`config.mk`:
```
export PLATFORM = ihp-sg13g2
export DESIGN_NAME = s27_scan_ctrl
export DESIGN_NICKNAME = d
export VERILOG_FILES = /design/src/rtl/s27_scan_ctrl.sv
export SDC_FILE = /design/constraint.sdc
export NUM_CORES = 1
export LEC_CHECK = 0
export BUFFER_PORTS_ARGS = -buffer_cell sg13g2_buf_2
export CAP_MARGIN = 30
export CORE_UTILIZATION = 40
export DETAILED_ROUTE_END_ITERATION = 6
export PLACE_DENSITY = 0.68
export SLEW_MARGIN = 5
export SYNTH_ARGS = -nofsm -noshare
export SYNTH_HDL_FRONTEND = slang
export SYNTH_SLANG_ARGS = --single-unit
```
`constraint.sdc`:
```
create_clock -name CK -period 2.7 [get_ports CK]
set_input_delay 0.27 -clock CK [delete_from_list [all_inputs] [get_ports CK]]
set_output_delay 0.27 -clock CK [all_outputs]
set_load 0.005 [all_outputs]
```
`src/rtl/s27_scan_ctrl.sv`:
```
// Scan test controller for the scan-inserted s27 core. It loads the chain, applies
// one capture cycle, unloads and compares the response, and counts failing tests.
module s27_scan_ctrl #(
    parameter int CHAIN_LEN = 3,
    parameter int CNT_W     = 16
) (
    input  logic                 CK,
    input  logic                 RST_N,
    input  logic                 start,
    input  logic [CHAIN_LEN-1:0] load_vec,
    input  logic [CHAIN_LEN-1:0] exp_vec,
    input  logic                 scan_out,
    output logic                 scan_en,
    output logic                 scan_in,
    output logic                 busy,
    output logic                 done,
    output logic                 fail,
    output logic [CHAIN_LEN-1:0] unload_vec,
    output logic [CNT_W-1:0]     err_cnt
);

    localparam int BIT_W = $clog2(CHAIN_LEN + 1);
    localparam logic [BIT_W-1:0] LAST_BIT = BIT_W'(CHAIN_LEN - 1);

    typedef enum logic [2:0] {
        IDLE,
        SHIFT_IN,
        CAPTURE,
        SHIFT_OUT,
        DONE
    } state_t;

    state_t               state;
    logic [BIT_W-1:0]     bit_cnt;
    logic [CHAIN_LEN-1:0] load_sr;
    logic [CHAIN_LEN-1:0] exp_q;
    logic [CHAIN_LEN-1:0] unload_sr;
    logic [CHAIN_LEN-1:0] unload_next;
    logic                 mismatch;

    function automatic logic [CNT_W-1:0] sat_inc(input logic [CNT_W-1:0] v);
        return (&v) ? v : v + 1'b1;
    endfunction

    // The first bit sampled ends up in the MSB after CHAIN_LEN left shifts.
    assign unload_next = {unload_sr[CHAIN_LEN-2:0], scan_out};
    assign mismatch    = (unload_next != exp_q);

    always_ff @(posedge CK) begin
        if (!RST_N) begin
            state      <= IDLE;
            bit_cnt    <= '0;
            load_sr    <= '0;
            exp_q      <= '0;
            unload_sr  <= '0;
            scan_en    <= 1'b0;
            scan_in    <= 1'b0;
            busy       <= 1'b0;
            done       <= 1'b0;
            fail       <= 1'b0;
            unload_vec <= '0;
            err_cnt    <= '0;
        end else begin
            case (state)
                IDLE: begin
                    if (start) begin
                        // MSB goes out immediately; the rest are queued MSB-first.
                        scan_in <= load_vec[CHAIN_LEN-1];
                        load_sr <= {load_vec[CHAIN_LEN-2:0], 1'b0};
                        exp_q   <= exp_vec;
                        scan_en <= 1'b1;
                        busy    <= 1'b1;
                        bit_cnt <= '0;
                        state   <= SHIFT_IN;
                    end
                end
                SHIFT_IN: begin
                    if (bit_cnt == LAST_BIT) begin
                        scan_en <= 1'b0;
                        state   <= CAPTURE;
                    end else begin
                        scan_in <= load_sr[CHAIN_LEN-1];
                        load_sr <= {load_sr[CHAIN_LEN-2:0], 1'b0};
                        bit_cnt <= bit_cnt + 1'b1;
                    end
                end
                CAPTURE: begin
                    scan_en <= 1'b1;
                    scan_in <= 1'b0;
                    bit_cnt <= '0;
                    state   <= SHIFT_OUT;
                end
                SHIFT_OUT: begin
                    unload_sr <= unload_next;
                    if (bit_cnt == LAST_BIT) begin
                        scan_en    <= 1'b0;
                        busy       <= 1'b0;
                        done       <= 1'b1;
                        unload_vec <= unload_next;
                        fail       <= mismatch;
                        if (mismatch) begin
                            err_cnt <= sat_inc(err_cnt);
                        end
                        state <= DONE;
                    end else begin
                        bit_cnt <= bit_cnt + 1'b1;
                    end
                end
                DONE: begin
                    done  <= 1'b0;
                    state <= IDLE;
                end
                default: state <= IDLE;
            endcase
        end
    end

endmodule
```
==> results.sh, run 1 <==
export IMPL_htreeDepth=3
export IMPL_postCtsSetupBuffers=0
export IMPL_route_detailed_drc=0
export IMPL_ant_nets=0
export IMPL_n_antenna_cell=0
export IMPL_nets=289
export IMPL_drv_cap=0
export IMPL_synth_area_mux_share_pct=6.85
export IMPL_clock_root_buffer="buf_4"
export IMPL_fill_cells=514
export IMPL_via_per_inst=5.28
export IMPL_die_area_um2=16300
export IMPL_grt_pass1_vias=1583
export IMPL_status="completed"
export IMPL_grtUsagemetal2_pct=13.7
export IMPL_drive_gt1_share_pct=16.4
export IMPL_synth_compound_area_share_pct=8.22
export IMPL_min_period_ps=1420
export IMPL_core_area_um2=8360
export IMPL_num_rows=24
export IMPL_start_util_pct=41.2
export IMPL_grt_total_usage_pct=5.38
export IMPL_ios=34
export IMPL_grt_overflow=0
export IMPL_syn_to_final_growth_pct=19.0
export IMPL_metal4_usage_pct=0.0883
export IMPL_drt_iter0_drc=57
export IMPL_portBuffers=33
export IMPL_die_x_um=128
export IMPL_power_density_nw_per_um2=254
export IMPL_worstPathRequired_ps=2790
export IMPL_synth_area_leader_cell="dfrbpq_1"
export IMPL_timing_fmax_mhz=704
export IMPL_tapCellCount=0
export IMPL_vias=1483
export IMPL_ys_ff_latch=36
export IMPL_synth_comb_area_leader="simple AND/OR/NAND/NOR gates"
export IMPL_ctsResizeCount=0
export IMPL_start_kind="flip-flop"
export IMPL_antenna_found_initial=0
export IMPL_slew_violations=0
export IMPL_worst_pin_slew_ps=326
export IMPL_first_pass_iters=4
export IMPL_path_class="reg -> reg"
export IMPL_fin_skew_ps=4.58
export IMPL_max_slew_margin_pct=87.0
export IMPL_synth_area_top_cells="dfrbpq_1 51%, mux2_1 6.9%, a21oi_1 4.5%, and2_1 4.0%, nor2_1 3.6%"
export IMPL_setup_tns_ps=0
export IMPL_wl_per_cell_um=20.4
export IMPL_syn_avg_cell_area_um2=17.1
export IMPL_drv_fanout=0
export IMPL_fin_crit_sh_pct=52.6
export IMPL_synth_simple_area_share_pct=25.8
export IMPL_leakage_nw=277
export IMPL_worstSetupEndpointType="flip-flop"
export IMPL_grt_busiest_layer="Metal2"
export IMPL_max_vdd_ir_drop_v=0.00150
export IMPL_ctsHoldBuffers=0
export IMPL_crit_arrival_ps=1510
export IMPL_place_hpwl_um=4520
export IMPL_yosysUniqueCellTypes=30
export IMPL_die_height_um=128
export IMPL_gp_congestion=0.471
export IMPL_netlist_area_um2=3440
export IMPL_finalHoldViolCount=0
export IMPL_fin_cells=281
export IMPL_cts_sinks=36
export IMPL_routed_wl_um=5730
export IMPL_timing_hold_ws_ps=228
export IMPL_hold_path_class="in -> reg"
export IMPL_critPathMaxFanout=7
export IMPL_ys_seq_area_share_pct=51.2
export IMPL_rrSetupSlack_ps=1280
export IMPL_grt_max_degree=9
export IMPL_setup_viol_count_final=0
export IMPL_clkLatencyLatePin_ps=230
export IMPL_path_clk_slew_ps=40
export IMPL_rsz0062_at_grt="false"
export IMPL_yosysMostFrequentCell="dfrbpq_1"
export IMPL_synth_top_cell_area_share_pct=51.2
export IMPL_yosys_area_share_xor_xnor_pct=2.95
export IMPL_dp_cells=268
export IMPL_yosys_top_cells_count="36 x dfrbpq_1, 17 x a21oi_1, 17 x nor2_1, 15 x and2_1"
export IMPL_grt_use_metal3_pct=8.39
export IMPL_cts_tree="built"
export IMPL_netlist_instances=201
export IMPL_ys_flop_type="dfrbpq_1"
export IMPL_clockBufferDepth=2
export IMPL_yosysWarnings=1
export IMPL_grt_first_pass_wirelength_um=9370
export IMPL_cts_made_buffers=9
[layer usage]
| layer | wire, um | up-vias |
|---|---|---|
| Metal2 | 3060 | 626 |
| Metal3 | 2560 | 11 |
| Metal1 | - | 846 |
| Metal4 | 109 | 0 |
| Metal5 | 0 | - |
[worst paths after layout]
check	startpoint	endpoint	depth (start not counted)
worst min-delay path	load_vec[0]	load_sr[1]	3
worst max-delay path	bit_cnt[0]	err_cnt[10]	6
worst min register to register	load_sr[1]	load_sr[1]	2
worst max register to register	bit_cnt[0]	err_cnt[10]	6
[worst max-delay path, cell delays in order, from the launching register on]
cell and delay, ps:
dfrbpq_1 200, nand2b_2 160, buf_1 170, nor4_2 140, nand4_1 330, or3_1 210
a21oi_1 90
[layout by cell type, fill, tap and decap left out, types with 9 or more instances in the layout]
master and n:
inv_1 11, tiehi 36, buf_1 10, nor2_1 17, a21oi_1 17, o21ai_1 13, nand3_1 11, buf_4 9
and2_1 15, buf_2 33, dfrbpq_1 36, mux2_1 13, nand2_1 12
[stage by stage]
step	power, mW	cell area, um2	utilization (%)	worst slack, ps
CTS	1.05	4100	49.0	1280
finish	1.04	4100	49.0	1280
global placement	0.799	3940	47.2	1380
global route	1.08	4100	49.0	1150
detailed placement	0.800	3940	47.2	1300
floorplan	0.785	3700	-	1580
[power by group]
part	internal (mW)	switching [mW]	total (mW)
clock	0.126	0.123	0.250
combinational	0.0237	0.0299	0.0536
sequential	0.733	0.00434	0.737
total	0.883	0.157	1.04
[registers in the layout, indices dropped and copies added (netlist names)]
name,cells
done,1
bit_cnt,2
unload_vec,3
exp_q,3
scan_en,1
fail,1
load_sr,2
unload_sr,2
busy,1
state,3
scan_in,1
err_cnt,16
[logic make-up after synthesis]
family                 count (synthesis)
AO/OA/AOI/OAI                         31
XOR/XNOR                               7
buffers and inverters                 18
flip-flops                            36
multiplexers                          13
other                                  1
AND/OR/NAND/NOR                       95
[cell type report]
type,instances,area (um2),share of cell area (%)
Clock inverter,4,21.8,0.532
Sequential cell,36,1760,43.1
Tie cell,36,261,6.38
Inverter,7,38.1,0.930
Clock buffer,9,131,3.19
Multi-Input combinational cell,146,1510,36.8
Timing Repair Buffer,43,372,9.08
Note: power is estimated with default switching activity, not from simulation.
==> inputs of run 2 (changes only) <==
--- a/config.mk
+++ b/config.mk
@@ -9,7 +9,7 @@
 export CAP_MARGIN = 30
 export CORE_UTILIZATION = 40
 export DETAILED_ROUTE_END_ITERATION = 6
-export PLACE_DENSITY = 0.68
+export PLACE_DENSITY = 0.7
 export SLEW_MARGIN = 5
 export SYNTH_ARGS = -nofsm -noshare
 export SYNTH_HDL_FRONTEND = slang
==> constraint.sdc (replaced) <==
create_clock -name CK -period 1.2 [get_ports CK]
set_input_delay 0.12 -clock CK [delete_from_list [all_inputs] [get_ports CK]]
set_output_delay 0.12 -clock CK [all_outputs]
set_load 0.005 [all_outputs]
==> run 2 against run 1 <==
Compared with the run above:
- clock power rose by 130%
- final cell count increased by 6.8%
- via count up 4.3%
- sequential cell count did not move
- critical path type unchanged
- critical endpoint is now err_cnt[7]
==> results.sh, run 2 (synthesized netlist as in run 1, its figures left out) <==
export IMPL_crit_buf_inv=1
export IMPL_rsz0062_at_grt="true"
export IMPL_max_vdd_ir_drop_v=0.00395
export IMPL_finalPower_mw=2.35
export IMPL_utilization_pct=50.8
export IMPL_via_per_inst=5.16
export IMPL_maxUsedRoutingLayer="Metal4"
export IMPL_die_area_um2=16300
export IMPL_grt_first_pass_wirelength_um=9580
export IMPL_grt_max_degree=9
export IMPL_worstPathRequired_ps=1300
export IMPL_die_x_um=128
export IMPL_dr_wl_metal3_um=2420
export IMPL_setup_tns_ps=0
export IMPL_largest_reg_flops=16
export IMPL_regMostFlops="err_cnt"
export IMPL_cts_made_buffers=9
export IMPL_setup_viol_count_final=0
export IMPL_cts_sinks=36
export IMPL_power_density_nw_per_um2=553
export IMPL_syn_to_final_growth_pct=23.3
export IMPL_grt_pass1_vias=1566
export IMPL_worst_pin_slew_ps=192
export IMPL_max_slew_margin_pct=92.3
export IMPL_first_pass_iters=4
export IMPL_ios=34
export IMPL_clockBufferDepth=2
export IMPL_worstSetupEndpointType="flip-flop"
export IMPL_status="completed"
export IMPL_ant_nets=0
export IMPL_critPathMaxFanout=3
export IMPL_min_period_ps=1140
export IMPL_grt_overflow=0
export IMPL_crit_chain="nand3b_1 > buf_1 > nor4_1 > nand4_1 > xor2_1 > nor2_1"
export IMPL_path_clk_slew_ps=40
export IMPL_layout_common_cells="36 x dfrbpq_1, 36 x tiehi, 35 x buf_2"
export IMPL_hold_path_class="in -> reg"
export IMPL_htreeDepth=3
export IMPL_nets=308
export IMPL_drt_iter0_drc=70
export IMPL_finalHoldViolCount=0
export IMPL_metal4_length_um=118
export IMPL_start_kind="flip-flop"
export IMPL_num_rows=24
export IMPL_ctsHoldBuffers=0
export IMPL_drv_fanout=0
export IMPL_leakage_nw=271
export IMPL_clkLatencyLatePin_ps=230
export IMPL_slew_violations=0
export IMPL_wl_per_cell_um=20.0
export IMPL_antenna_found_initial=0
export IMPL_clock_root_buffer="buf_4"
export IMPL_drv_cap=0
export IMPL_crit_arrival_ps=1240
export IMPL_cts_tree="built"
export IMPL_gp_congestion=0.483
export IMPL_fin_crit_sh_pct=95.2
export IMPL_drive_gt1_share_pct=16.7
export IMPL_route_detailed_drc=0
export IMPL_timing_fmax_mhz=875
export IMPL_portBuffers=33
export IMPL_path_class="reg -> reg"
export IMPL_grt_total_usage_pct=5.54
export IMPL_slowest_stage="dfrbpq_1"
export IMPL_core_area_um2=8360
export IMPL_critPathTopFamily="simple AND/OR/NAND/NOR gates"
export IMPL_place_hpwl_um=4700
export IMPL_tapCellCount=0
export IMPL_start_util_pct=41.2
export IMPL_vias=1547
export IMPL_die_height_um=128
export IMPL_n_antenna_cell=0
export IMPL_slowest_delay_ps=190
export IMPL_routed_wl_um=6000
export IMPL_fin_skew_ps=4.47
export IMPL_wl_metal2_um=3460
[run 2: per-stage QoR]
step,worst slack [ps],area [um2],std cells,hold WS (ps)
floorplan,78.6,3700,236,226
global placement,41.4,4070,286,285
detailed placement,50.8,4070,286,291
CTS,19.6,4230,299,55.2
global route,-32.7,4240,300,42.6
finish,57.2,4240,300,61.9
[run 2: path summary, 6_finish.rpt]
path	start	to	slack, ps	depth (start not counted)
min	RST_N	err_cnt[8]	60	3
max	state[2]	err_cnt[7]	60	6
min reg2reg	load_sr[1]	load_sr[1]	300	2
max reg2reg	state[2]	err_cnt[7]	60	6
[run 2: per-layer routing]
metal / GRT usage [%] / up-vias
Metal1: - / 883
Metal2: 14.9 / 646
Metal3: 8.07 / 18
Metal4: 0.0294 / 0
Metal5: 0 / -
[run 2: report_power, final]
part	switching (mW)	total [mW]	internal (mW)
combinational	0.0675	0.124	0.0560
clock	0.280	0.565	0.284
sequential	0.00951	1.66	1.65
total	0.357	2.35	1.99
[run 2: repair_timing]
action                                  in CTS  in global routing
endpoints found under the setup margin       0                  9
gates resized for setup                      0                  4
setup buffers                                0                  1
[run 2: worst min-delay path, stage by stage]
cell and delay, ps:
buf_2 70, nand2_1 30, a21oi_1 30
[run 2: layout make-up]
cell class              instances  area, um2
fillers                       503       4120
flip-flops and latches         36       1760
multi-input cells             146       1520
repair buffers                 62        513
tie cells                      36        261
clock buffers                   9        131
inverters                       7       38.1
clock inverters                 4       21.8
